$ cat src/rtl/m72_pkg.sv
// Shared types and constants for the SDRAM read arbiter and its round-robin picker.
package m72_pkg;

  localparam int SDR_ADDR_W = 24;

  typedef enum logic {
    ST_IDLE = 1'b0,
    ST_WAIT = 1'b1
  } arb_state_t;

  // Region bases, word addressed; only bits above the channel address width survive.
  localparam logic [SDR_ADDR_W-1:0] REGION_BG_A_BASE = 24'h100000;
  localparam logic [SDR_ADDR_W-1:0] REGION_BG_B_BASE = 24'h200000;
  localparam logic [SDR_ADDR_W-1:0] REGION_SPR_BASE  = 24'h340000;
  localparam logic [SDR_ADDR_W-1:0] REGION_MISC_BASE = 24'h0C0000;

  function automatic int ptr_width(input int n);
    return (n > 1) ? $clog2(n) : 1;
  endfunction

endpackage

$ cat src/rtl/rr_pick.sv
// Combinational round-robin picker: first pending requester at or after i_rr_ptr, ascending with wrap.
module rr_pick
  import m72_pkg::*;
#(
  parameter int NUM_CH = 2,
  parameter int PTR_W  = ptr_width(NUM_CH)
) (
  input  logic [NUM_CH-1:0] i_pending,
  input  logic [PTR_W-1:0]  i_rr_ptr,
  output logic [PTR_W-1:0]  o_grant,
  output logic              o_any_pending
);

  logic [2*NUM_CH-1:0] w_dbl;
  logic [NUM_CH-1:0]   w_rot;
  logic [PTR_W-1:0]    w_off;
  logic [PTR_W:0]      w_sum;

  // Doubling the vector turns the wrap-around search into a plain lowest-set-bit search.
  assign w_dbl         = {i_pending, i_pending};
  assign w_rot         = w_dbl[i_rr_ptr +: NUM_CH];
  assign o_any_pending = |i_pending;

  always_comb begin
    w_off = '0;
    for (int j = NUM_CH - 1; j >= 0; j--) begin
      if (w_rot[j]) begin
        w_off = PTR_W'(j);
      end
    end
  end

  always_comb begin
    w_sum = {1'b0, i_rr_ptr} + {1'b0, w_off};
    if (w_sum >= (PTR_W + 1)'(NUM_CH)) begin
      o_grant = PTR_W'(w_sum - (PTR_W + 1)'(NUM_CH));
    end else begin
      o_grant = w_sum[PTR_W-1:0];
    end
  end

endmodule

$ cat src/rtl/sdram_rr_read_arbiter.sv
// N-channel round-robin read arbiter in front of a single SDRAM read port, one read in flight.
// Handshake: sdr_req is a one-cycle pulse per issue (re-pulsed on timeout); sdr_rdy is a one-cycle completion, ignored outside WAIT.
module sdram_rr_read_arbiter
  import m72_pkg::*;
#(
  parameter int                             NUM_CH     = 2,
  parameter int                             CH_ADDR_W  = 18,
  parameter int                             DATA_W     = 32,
  parameter logic [NUM_CH*SDR_ADDR_W-1:0]   BASE_ADDRS = {NUM_CH{24'h0}},
  parameter int                             TIMEOUT    = 255
) (
  input  logic                          clk,
  input  logic                          reset,
  input  logic [NUM_CH*CH_ADDR_W-1:0]   ch_addr,
  input  logic [NUM_CH-1:0]             ch_req,
  output logic [DATA_W-1:0]             ch_data,
  output logic [NUM_CH-1:0]             ch_rdy,
  output logic [NUM_CH-1:0]             overrun,
  output logic [SDR_ADDR_W-1:0]         sdr_addr,
  input  logic [DATA_W-1:0]             sdr_data,
  output logic                          sdr_req,
  input  logic                          sdr_rdy,
  output logic                          o_dbg_state
);

  localparam int PTR_W = ptr_width(NUM_CH);
  localparam int TMR_W = (TIMEOUT > 0) ? $clog2(TIMEOUT + 1) : 1;

  arb_state_t              r_state;
  arb_state_t              w_state_next;
  logic [NUM_CH-1:0]       r_req_prev;
  logic [NUM_CH-1:0]       r_pending;
  logic [NUM_CH-1:0]       r_overrun;
  logic [SDR_ADDR_W-1:0]   r_addr [NUM_CH];
  logic [PTR_W-1:0]        r_rr_ptr;
  logic [PTR_W-1:0]        r_cur;
  logic [TMR_W-1:0]        r_timer;
  logic [SDR_ADDR_W-1:0]   r_sdr_addr;
  logic                    r_sdr_req;
  logic [DATA_W-1:0]       r_ch_data;
  logic [NUM_CH-1:0]       r_ch_rdy;

  logic [NUM_CH-1:0]       w_edge;
  logic [NUM_CH-1:0]       w_busy;
  logic [NUM_CH-1:0]       w_grant_oh;
  logic [SDR_ADDR_W-1:0]   w_full_addr [NUM_CH];
  logic [PTR_W-1:0]        w_grant;
  logic [PTR_W-1:0]        w_rr_next;
  logic                    w_any;
  logic                    w_issue;
  logic                    w_complete;
  logic                    w_retry;

  assign w_edge = ch_req & ~r_req_prev;

  for (genvar i = 0; i < NUM_CH; i++) begin : g_ch
    if (CH_ADDR_W >= SDR_ADDR_W) begin : g_wide
      assign w_full_addr[i] = ch_addr[i*CH_ADDR_W +: SDR_ADDR_W];
    end else begin : g_narrow
      assign w_full_addr[i] = {BASE_ADDRS[i*SDR_ADDR_W + CH_ADDR_W +: SDR_ADDR_W - CH_ADDR_W],
                               ch_addr[i*CH_ADDR_W +: CH_ADDR_W]};
    end
    // A channel counts as busy while queued or while its read is the one in flight.
    assign w_busy[i]     = r_pending[i] | ((r_state == ST_WAIT) && (r_cur == PTR_W'(i)));
    assign w_grant_oh[i] = w_issue && (w_grant == PTR_W'(i));
  end

  rr_pick #(
    .NUM_CH (NUM_CH),
    .PTR_W  (PTR_W)
  ) u_rr_pick (
    .i_pending     (r_pending),
    .i_rr_ptr      (r_rr_ptr),
    .o_grant       (w_grant),
    .o_any_pending (w_any)
  );

  assign w_rr_next = (w_grant == PTR_W'(NUM_CH - 1)) ? '0 : w_grant + PTR_W'(1);

  always_comb begin
    w_state_next = r_state;
    w_issue      = 1'b0;
    w_complete   = 1'b0;
    w_retry      = 1'b0;
    case (r_state)
      ST_IDLE: begin
        if (w_any) begin
          w_issue      = 1'b1;
          w_state_next = ST_WAIT;
        end
      end
      ST_WAIT: begin
        if (sdr_rdy) begin
          w_complete   = 1'b1;
          w_state_next = ST_IDLE;
        end else if ((TIMEOUT > 0) && (r_timer == TMR_W'(TIMEOUT))) begin
          w_retry = 1'b1;
        end
      end
      default: w_state_next = ST_IDLE;
    endcase
  end

  always_ff @(posedge clk) begin
    if (reset) begin
      r_state <= ST_IDLE;
    end else begin
      r_state <= w_state_next;
    end
  end

  always_ff @(posedge clk) begin
    if (reset) begin
      r_req_prev <= '0;
      r_pending  <= '0;
      r_overrun  <= '0;
      r_rr_ptr   <= '0;
      r_cur      <= '0;
      r_timer    <= '0;
      r_sdr_addr <= '0;
      r_sdr_req  <= 1'b0;
      r_ch_data  <= '0;
      r_ch_rdy   <= '0;
      for (int i = 0; i < NUM_CH; i++) begin
        r_addr[i] <= '0;
      end
    end else begin
      r_req_prev <= ch_req;
      // A same-cycle edge on the granted channel survives the clear and stays queued.
      r_pending  <= (r_pending & ~w_grant_oh) | w_edge;
      r_overrun  <= r_overrun | (w_edge & w_busy);
      for (int i = 0; i < NUM_CH; i++) begin
        if (w_edge[i]) begin
          r_addr[i] <= w_full_addr[i];
        end
      end
      r_sdr_req <= w_issue | w_retry;
      r_ch_rdy  <= '0;
      if (w_issue) begin
        r_sdr_addr <= r_addr[w_grant];
        r_cur      <= w_grant;
        r_rr_ptr   <= w_rr_next;
        r_timer    <= '0;
      end else if (r_state == ST_WAIT) begin
        if (w_retry) begin
          r_timer <= '0;
        end else if ((TIMEOUT > 0) && !sdr_rdy) begin
          r_timer <= r_timer + TMR_W'(1);
        end
      end
      if (w_complete) begin
        r_ch_data <= sdr_data;
        r_ch_rdy  <= NUM_CH'(1) << r_cur;
      end
    end
  end

  assign ch_data     = r_ch_data;
  assign ch_rdy      = r_ch_rdy;
  assign overrun     = r_overrun;
  assign sdr_addr    = r_sdr_addr;
  assign sdr_req     = r_sdr_req;
  assign o_dbg_state = r_state;

endmodule
$ cat config.mk
export PLATFORM = asap7
export DESIGN_NAME = sdram_rr_read_arbiter
export DESIGN_NICKNAME = d
export VERILOG_FILES = /design/src/rtl/m72_pkg.sv /design/src/rtl/rr_pick.sv /design/src/rtl/sdram_rr_read_arbiter.sv
export SDC_FILE = /design/constraint.sdc
export NUM_CORES = 1
export LEC_CHECK = 0
export BUFFER_PORTS_ARGS = -buffer_cell BUFx2_ASAP7_75t_R
export CAP_MARGIN = 15
export CORE_ASPECT_RATIO = 0.8
export CORE_UTILIZATION = 53
export CORNER = TC
export DETAILED_ROUTE_END_ITERATION = 7
export PLACE_DENSITY_LB_ADDON = 0.1
export SLEW_MARGIN = 20
export SYNTH_ARGS = -nofsm -noshare
export SYNTH_HDL_FRONTEND = slang
export SYNTH_SLANG_ARGS = --single-unit
$ cat constraint.sdc
# times in ps, capacitances in fF
create_clock -name clk -period 280 [get_ports clk]
set_input_delay 14 -clock clk [delete_from_list [all_inputs] [get_ports clk]]
set_output_delay 14 -clock clk [all_outputs]
set_load 2 [all_outputs]
==> impl_metrics.ini, run 1 <==
[clock_tree]
clockBufferDepth = 2
h-tree-depth = 3
tritoncts.num_buffers = 9
cts.clk_slew.worst_paths_ps = 32
clock-sinks = 106
postCtsSetupBuffers = 0
cts_root_buf = BUFx4
clk_latency_ps = 67
cts_tree = done

[detailed_routing]
vias = 5189
drt-m2-wl_um = 517
drc_errors = 0
ant_nets = 0
routed_wl_um = 1430
wl_per_cell_um = 1.80
drt_first_iter_violations = 96
drt_first_pass_iters = 4
vias_per_cell = 6.55
m3_length_um = 696
wl_m4_um = 128

[global_route]
grt_max_degree = 49
grt_pass1_wl_um = 2290
grt-ovfl-total = 0
grt_pass1_vias = 4983
grtUsageTotal = 0.106

[synth]
syn_inst = 457
syn-cell-area_um2 = 62.7
synth_area_leaders = DFFHQNx1, OA211x2, NAND2x1, AO21x1, BUFx2
synth_area_per_cell_um2 = 0.137
synth_commonest_cells = DFFHQNx1, OA211x2, INVx1
yosysTopAreaCell = DFFHQNx1
yosysMostFrequentCell = DFFHQNx1
yosysWarningCount = 1
yosys_register_bits = 106
synth_top_area_share = 0.493
synth.distinct_cells = 27
synthArstFlopShare = 0
ys_seq_area_frac = 0.493
synth_ff_type = DFFHQNx1

[critical_path]
critical_path_arrival_ps = 239
r2r_start = r_pending[1]
startpoint_type = flip-flop
endpoint_kind = output pin
path_max_fanout = 35
cp-startpoint = o_dbg_state
worst-setup-path-type = reg2out
cp.required_ps = 266

[layout]
drive_gt1_frac = 0.569
area_growth_pct = 36.3
multiInputGateArea_um2 = 25.9
n_antenna_cell = 0
regArea_um2 = 30.9
final_nets = 790
fillers = 583

[placed_design]
hpwl_um = 918
gp_congestion = 0.556
numPortBuffers = 128

[flow_run]
cap_violations = 0

[power]
powerDensity_nw_per_um2 = 11500
leakage_nw = 77.2
ir_worst_vdd_mv = 3.32

[sta]
finalCritPeriodShare = 0.903
maxSlewHeadroom = 0.624
drv_slew = 0
tightest_slew_ps = 120
hold_ws_ps = 5.53
fin_setup_tns_ps = 0
setup_viol = 0
clock.fmax_mhz = 3960
period_needed_ps = 253
rsz0062_at_grt = no
clock_skew_ps = 5.10
finalHoldViolations = 0

[hold_path]
hold_start = reset
hp-class = in2reg

[floorplan]
die_x_um = 14.2
num_rows = 35
core_area_um2 = 114
boundaryPins = 135
die_area_um2 = 166
dieHeight_um = 11.7
start_util = 0.548

[run_status]
status = finished clean
[routing by layer]
layer  track usage  up-vias  part of all wire
M7               0        -                 0
M6               0        0                 0
M5          0.0360        0             0.058
M4          0.0397       96             0.090
M3           0.213      311              0.49
M2           0.232     2713              0.36
M1               -     2069                 -
[state kept, by name (all words and copies together), names as in the netlist]
signal / flops
r_req_prev: 2
sdr_req: 1
ch_data: 32
r_cur: 1
ch_rdy: 2
r_rr_ptr: 1
overrun: 2
r_timer: 8
r_pending: 2
o_dbg_state: 1
r_addr: 36
sdr_addr: 18
[path summary, 6_finish.rpt]
| check | endpoint | slack, ps | cells after the start |
|---|---|---|---|
| min | r_pending[0] | 6 | 4 |
| min reg2reg | sdr_addr[17] | 50 | 1 |
| max reg2reg | sdr_addr[4] | 28 | 4 |
| max | o_dbg_state | 27 | 3 |
[placed cells by master (no fill, tap or decap)]
cell	n
OA222x2	6
OR2x2	7
BUFx3	10
BUFx4f	1
OA21x2	5
AND2x2	6
CKINVDCx5p33	1
INVx5	1
INVx1	58
NOR2x1	8
INVx6	2
BUFx2	275
XOR2x2	1
AO211x2	1
AND3x1	6
AOI21x1	6
OR3x1	7
OAI22x1	3
OA22x2	9
INVx2	2
BUFx4	9
NAND2x1	50
AOI22x1	1
BUFx10	1
OR5x1	1
AND4x1	2
AO32x1	2
BUFx6f	3
TIELOx1	6
OAI21x1	14
AND3x2	1
OA211x2	69
DFFHQNx1	106
BUFx24	1
OR4x1	3
AO21x1	38
[stage by stage]
step	utilization	total power [W]	cells	cell area [um^2]	setup slack (ps)
finish	0.747	0.000981	792	85.4	27.2
CTS	0.736	0.000978	775	84.2	10.8
global route	0.747	0.00101	792	85.4	18.0
floorplan	-	0.000637	462	62.9	30.8
detailed placement	0.633	0.000678	629	72.3	31.8
global placement	0.633	0.000676	629	72.3	35.3
[logic make-up (layout without fill, tap and decap cells)]
group | count (synthesis) | in the layout | share of synthesized area
AO/OA/AOI/OAI | 154 | 154 | 0.281
buffers and inverters | 104 | 364 | 0.0937
XOR/XNOR | 1 | 1 | 0.00256
other | 1 | 6 | 0.000698
flip-flops | 106 | 106 | 0.493
AND/OR/NAND/NOR | 91 | 91 | 0.129
[repair_timing]
action,CTS,global route
gates resized for setup,4,1
hold buffers,130,17
hold endpoints to repair,81,9
endpoints found under the setup margin,1,1
[worst max-delay path, stage by stage, from the launching register on]
cell and delay, ps:
DFFHQNx1 65, INVx2 29, BUFx6f 39, BUFx2 31
[power breakdown]
| part | internal (W) | switching (W) | total (W) |
|---|---|---|---|
| logic | 0.000106 | 0.0000890 | 0.000195 |
| clock network | 0.000125 | 0.000160 | 0.000286 |
| registers | 0.000483 | 0.0000175 | 0.000500 |
| total | 0.000714 | 0.000267 | 0.000981 |
[final cells by class]
cell class,count,share of cell area
Timing Repair Buffer,288,0.250
Clock buffer,12,0.0196
Clock inverter,4,0.00768
Tie cell,6,0.00307
Multi-Input combinational cell,246,0.303
Sequential cell,106,0.362
Tap cell,70,0.0239
Inverter,60,0.0311
No activity file was read; power rests on OpenSTA's default activity.
==> run 2: changes to the inputs <==
BUFFER_PORTS_ARGS = unset   (was -buffer_cell BUFx2_ASAP7_75t_R)
CORE_UTILIZATION = 55   (was 53)
DONT_BUFFER_PORTS = 1   (was unset)
==> run 2 against run 1 <==
Sequential power hardly changed. Final cell count is 7.3% lower. Critical path depth is 2 higher. Combinational power is 6% lower. Via count is 3.6% lower. Maximum frequency is 6.2% lower. Critical endpoint is now ch_data[6]. Register-to-register slack worse by 17 ps. Final area is 5.5% lower. Total power is 4.9% lower. Global-route usage is 1.0 points lower.
==> impl_metrics.ini, run 2 (synthesized netlist as in run 1, its figures left out) <==
[critical_path]
startpoint_type = flip-flop
path_max_fanout = 24
critical_path_arrival_ps = 325
r2r-end = ch_data[6]
reg2reg_slack_ps = 11
worst-setup-path-type = reg2reg
r2r_cells = 5
r2r_start = o_dbg_state
endpoint_kind = flip-flop
cp.required_ps = 336

[hold_path]
hold_path_end = r_addr[0][14]
worstHoldPathCells = 4
hold_start = ch_addr[14]
hp-class = in2reg

[layout]
final_nets = 732
n_antenna_cell = 0
largest_register_ff_count = 36
top_register = r_addr
final_common_cell = BUFx2
final_util = 0.719
fillers = 541
final_cell_area_um2 = 80.7
drive_gt1_frac = 0.530
mostFrequentLayoutCells = BUFx2, DFFHQNx1, OA211x2, INVx1, NAND2x1
area_growth_pct = 28.8

[sta]
tightest_slew_ps = 148
finalHoldViolations = 0
drv_slew = 0
period_needed_ps = 269
hold_ws_ps = 7.33
rsz0062_at_grt = no
clock.fmax_mhz = 3710
fin_setup_tns_ps = 0
finalCritPeriodShare = 0.962
setup_viol = 0
maxSlewHeadroom = 0.539
clock_skew_ps = 5.13

[placed_design]
hpwl_um = 830
gp_congestion = 0.543
numPortBuffers = 0
dpl_cell_area_um2 = 62.8

[clock_tree]
clock-sinks = 106
cts.clk_slew.worst_paths_ps = 33
cts_tree = done
postCtsSetupBuffers = 0
cts_resized = 0
clk_latency_ps = 68
h-tree-depth = 3
tritoncts.num_buffers = 9
cts_root_buf = BUFx4
holdBufCountCts = 105
clockBufferDepth = 2

[detailed_routing]
routed_wl_um = 1390
vias_per_cell = 6.81
wl_per_cell_um = 1.89
vias = 5001
drt_first_pass_iters = 4
ant_nets = 0
drt_first_iter_violations = 82
drc_errors = 0

[power]
powerDensity_nw_per_um2 = 11600
clkPwrFrac = 0.267
combPwrFrac = 0.197
pwr-share-seq = 0.536
internal-power_w = 0.000673
swShare = 0.279
ir_worst_vdd_mv = 3.39
p_sw_w = 0.000261
leakage_nw = 72.0

[floorplan]
boundaryPins = 135
die_area_um2 = 161
core_area_um2 = 112
die_x_um = 13.9
num_rows = 35
dieHeight_um = 11.5
start_util = 0.558

[global_route]
grt_pass1_wl_um = 2000
grt-ovfl-total = 0
grtUsageTotal = 0.0961
grt_pass1_vias = 4217
grt_max_degree = 40

[flow_run]
cap_violations = 0

[run_status]
status = finished clean
-- run 2: per-stage QoR --
step	total power [W]	setup WS (ps)	std cells
5_1_grt	0.000958	1.39	734
6_report	0.000934	10.5	734
3_3_place_gp	0.000640	29.4	499
3_5_place_dp	0.000641	27.1	499
2_1_floorplan	0.000637	30.8	462
4_1_cts	0.000907	18.4	620
-- run 2: worst max-delay path by stage --
stage               slack (ps)        start  cells after the start         end
CTS                         18  o_dbg_state                      5  ch_data[0]
global route                 1  o_dbg_state                      5  ch_data[6]
finish                      11  o_dbg_state                      5  ch_data[6]
detailed placement          27  o_dbg_state                      4  r_timer[6]
global placement            29  o_dbg_state                      4  r_timer[6]
floorplan                   31  o_dbg_state                      5  r_timer[6]
-- run 2: per-layer routing --
| metal | track usage | routed length, um |
|---|---|---|
| M2 | 0.213 | 506 |
| M3 | 0.175 | 653 |
| M4 | 0.0463 | 152 |
| M5 | 0.0404 | 78 |
| M6 | 0 | 0 |
| M7 | 0 | 0 |
-- run 2: power groups by stage --
stage | Clock (W) | Sequential, W | Combinational, W
2_1_floorplan | 0 | 0.000516 | 0.000120
3_3_place_gp | 0 | 0.000520 | 0.000120
3_5_place_dp | 0 | 0.000520 | 0.000121
4_1_cts | 0.000253 | 0.000501 | 0.000153
5_1_grt | 0.000263 | 0.000502 | 0.000193
6_report | 0.000249 | 0.000501 | 0.000184
-- run 2: layout make-up --
type	instances	area (um^2)	share of cell area
Sequential cell	106	30.9	0.383
Multi-Input combinational cell	246	25.9	0.320
Timing Repair Buffer	230	17.0	0.211
Inverter	60	2.64	0.0327
Tap cell	70	2.04	0.0253
Clock buffer	11	1.24	0.0153
Clock inverter	5	0.744	0.00921
Tie cell	6	0.262	0.00325
-- run 2: worst max-delay path, cell delays in order, from the launching register on --
cell and delay [ps]:
DFFHQNx1 72, INVx1 36, NAND2x1 52, BUFx6f 41, OA211x2 32, BUFx2 18
==> run 3: changes to the inputs <==
CORE_UTILIZATION = 38   (was 55)
REMOVE_ABC_BUFFERS = 1   (was unset)
==> run 3 against run 2 <==
The run now ends with hold timing unresolved. Die area is 37% higher. Sequential power hardly changed. Sequential cell count stayed put. Final cell count is 4.8% higher. Combinational power is 3% higher. Worst setup slack better by 0.54 ps. Routed wire length is 5.8% higher. Final area is 3.1% higher. First-iteration DRC count is 13% lower.
==> impl_metrics.ini, run 3 (synthesized netlist as in run 1, its figures left out) <==
[run_status]
status = finished with violations
violations = hold timing

[layout]
final_util = 0.513
regArea_um2 = 30.9
final_common_cell = BUFx2
fillers = 817
drive_gt1_frac = 0.545
area_growth_pct = 32.8
multiInputGateArea_um2 = 25.9
mostFrequentLayoutCells = BUFx2, DFFHQNx1, OA211x2, INVx1, NAND2x1
n_antenna_cell = 0
top_register = r_addr
largest_register_ff_count = 36
final_nets = 753

[critical_path]
r2r_cells = 6
startpoint_type = flip-flop
path_max_fanout = 6
r2r-end = sdr_req
worst-setup-path-type = reg2reg
crit_path_end = sdr_req
cp-startpoint = o_dbg_state
slowest_stage = DFFHQNx1
r2r_start = o_dbg_state
endpoint_kind = flip-flop
crit_chain = BUFx3, OR5x1, OR4x1, OR3x1, AOI21x1, BUFx2
critical_path_arrival_ps = 326
reg2reg_slack_ps = 11
cp.required_ps = 337
cpPeakStageDelay_ps = 63

[floorplan]
start_util = 0.386
num_rows = 42
die_area_um2 = 221
boundaryPins = 135
die_x_um = 16.4
dieHeight_um = 13.5
core_area_um2 = 162

[placed_design]
numPortBuffers = 0
gp_congestion = 0.535
hpwl_um = 888

[clock_tree]
cts_tree = done
cts_root_buf = BUFx4
clock-sinks = 106
h-tree-depth = 3
clockBufferDepth = 2
tritoncts.num_buffers = 9
clk_latency_ps = 70
cts.clk_slew.worst_paths_ps = 34

[sta]
finalCritPeriodShare = 0.960
hold_ws_ps = -9.45
setup_viol = 0
drv_slew = 0
period_needed_ps = 269
maxSlewHeadroom = 0.557
finalHoldViolations = 6
tightest_slew_ps = 142
clock.fmax_mhz = 3720
rsz0062_at_grt = no
clock_skew_ps = 5.50

[power]
powerDensity_nw_per_um2 = 11600
leakage_nw = 73.9
ir_worst_vdd_mv = 3.98
total_power_w = 0.000969

[detailed_routing]
vias = 5015
vias_per_cell = 6.52
routed_wl_um = 1470
ant_nets = 0
wl_per_cell_um = 1.91
drt_first_iter_violations = 71
drc_errors = 0
drt_first_pass_iters = 2

[global_route]
grt_pass1_wl_um = 2080
grt_pass1_vias = 4384
grt_max_degree = 39
grtUsageTotal = 0.0752
grt-ovfl-total = 0

[hold_path]
hp-class = in2reg

[flow_run]
cap_violations = 0
[run 3: cell count changes in the layout (fill, tap and decap cells not counted), sizes merged]
cell and change:
CKINVDC +1, BUF +20
[run 3: area by class of cell]
type	count	area share
Inverter	60	0.0317
Clock inverter	6	0.0130
Timing Repair Buffer	251	0.225
Multi-Input combinational cell	246	0.311
Clock buffer	10	0.0163
Tie cell	6	0.00315
Sequential cell	106	0.371
Tap cell	84	0.0294
[run 3: worst min path at each step]
stage	slack, ps	cells after the start	from	endpoint
4_1_cts	-46	1	sdr_data[9]	ch_data[9]
3_5_place_dp	11	1	reset	sdr_req
2_1_floorplan	9	1	reset	r_pending[0]
6_report	-9	3	ch_addr[23]	r_addr[1][5]
3_3_place_gp	11	1	reset	sdr_req
5_1_grt	-16	3	ch_addr[18]	r_addr[1][0]
[run 3: routing by layer]
layer  share of wire  routed length, um  vias to the layer above  global-route usage
M7                 0                  0                        -                   0
M6                 0                  0                        0                   0
M5             0.066                 97                        2              0.0363
M4             0.091                134                       96              0.0367
M3              0.46                674                      285               0.135
M2              0.38                563                     2637               0.164
M1                 -                  -                     1995                   -
[run 3: per-stage QoR]
step	setup WS (ps)	hold WS, ps	TNS [ps]	std cells	instance area (um^2)
floorplan	-165	8.71	-7192	418	59.7
global placement	27.5	10.8	0	516	63.5
detailed placement	24.9	11.1	0	516	63.5
CTS	6.19	-46.4	0	639	73.8
global route	0.223	-16.0	0	769	83.3
finish	11.1	-9.45	0	769	83.3
[run 3: where the power goes]
part	total [W]	internal, W	switching (W)	leakage [nW]
logic	0.000189	0.000102	0.0000875	47.5
registers	0.000500	0.000483	0.0000173	23.7
clock network	0.000279	0.000109	0.000170	2.62
[run 3: what timing repair did]
| item | CTS | global route |
|---|---|---|
| hold buffers | 107 | 129 |
| setup buffers | 0 | 1 |
| gates resized for setup | 0 | 1 |
| setup endpoints to repair | 0 | 19 |
| endpoints found under the hold margin | 106 | 69 |
[run 3: critical path: cells and delay by family (launching register included)]
kind / cells / cell delay (ps)
compound gates: 1 / 13
flops: 1 / 63
simple gates: 3 / 128
buf+inv: 2 / 52
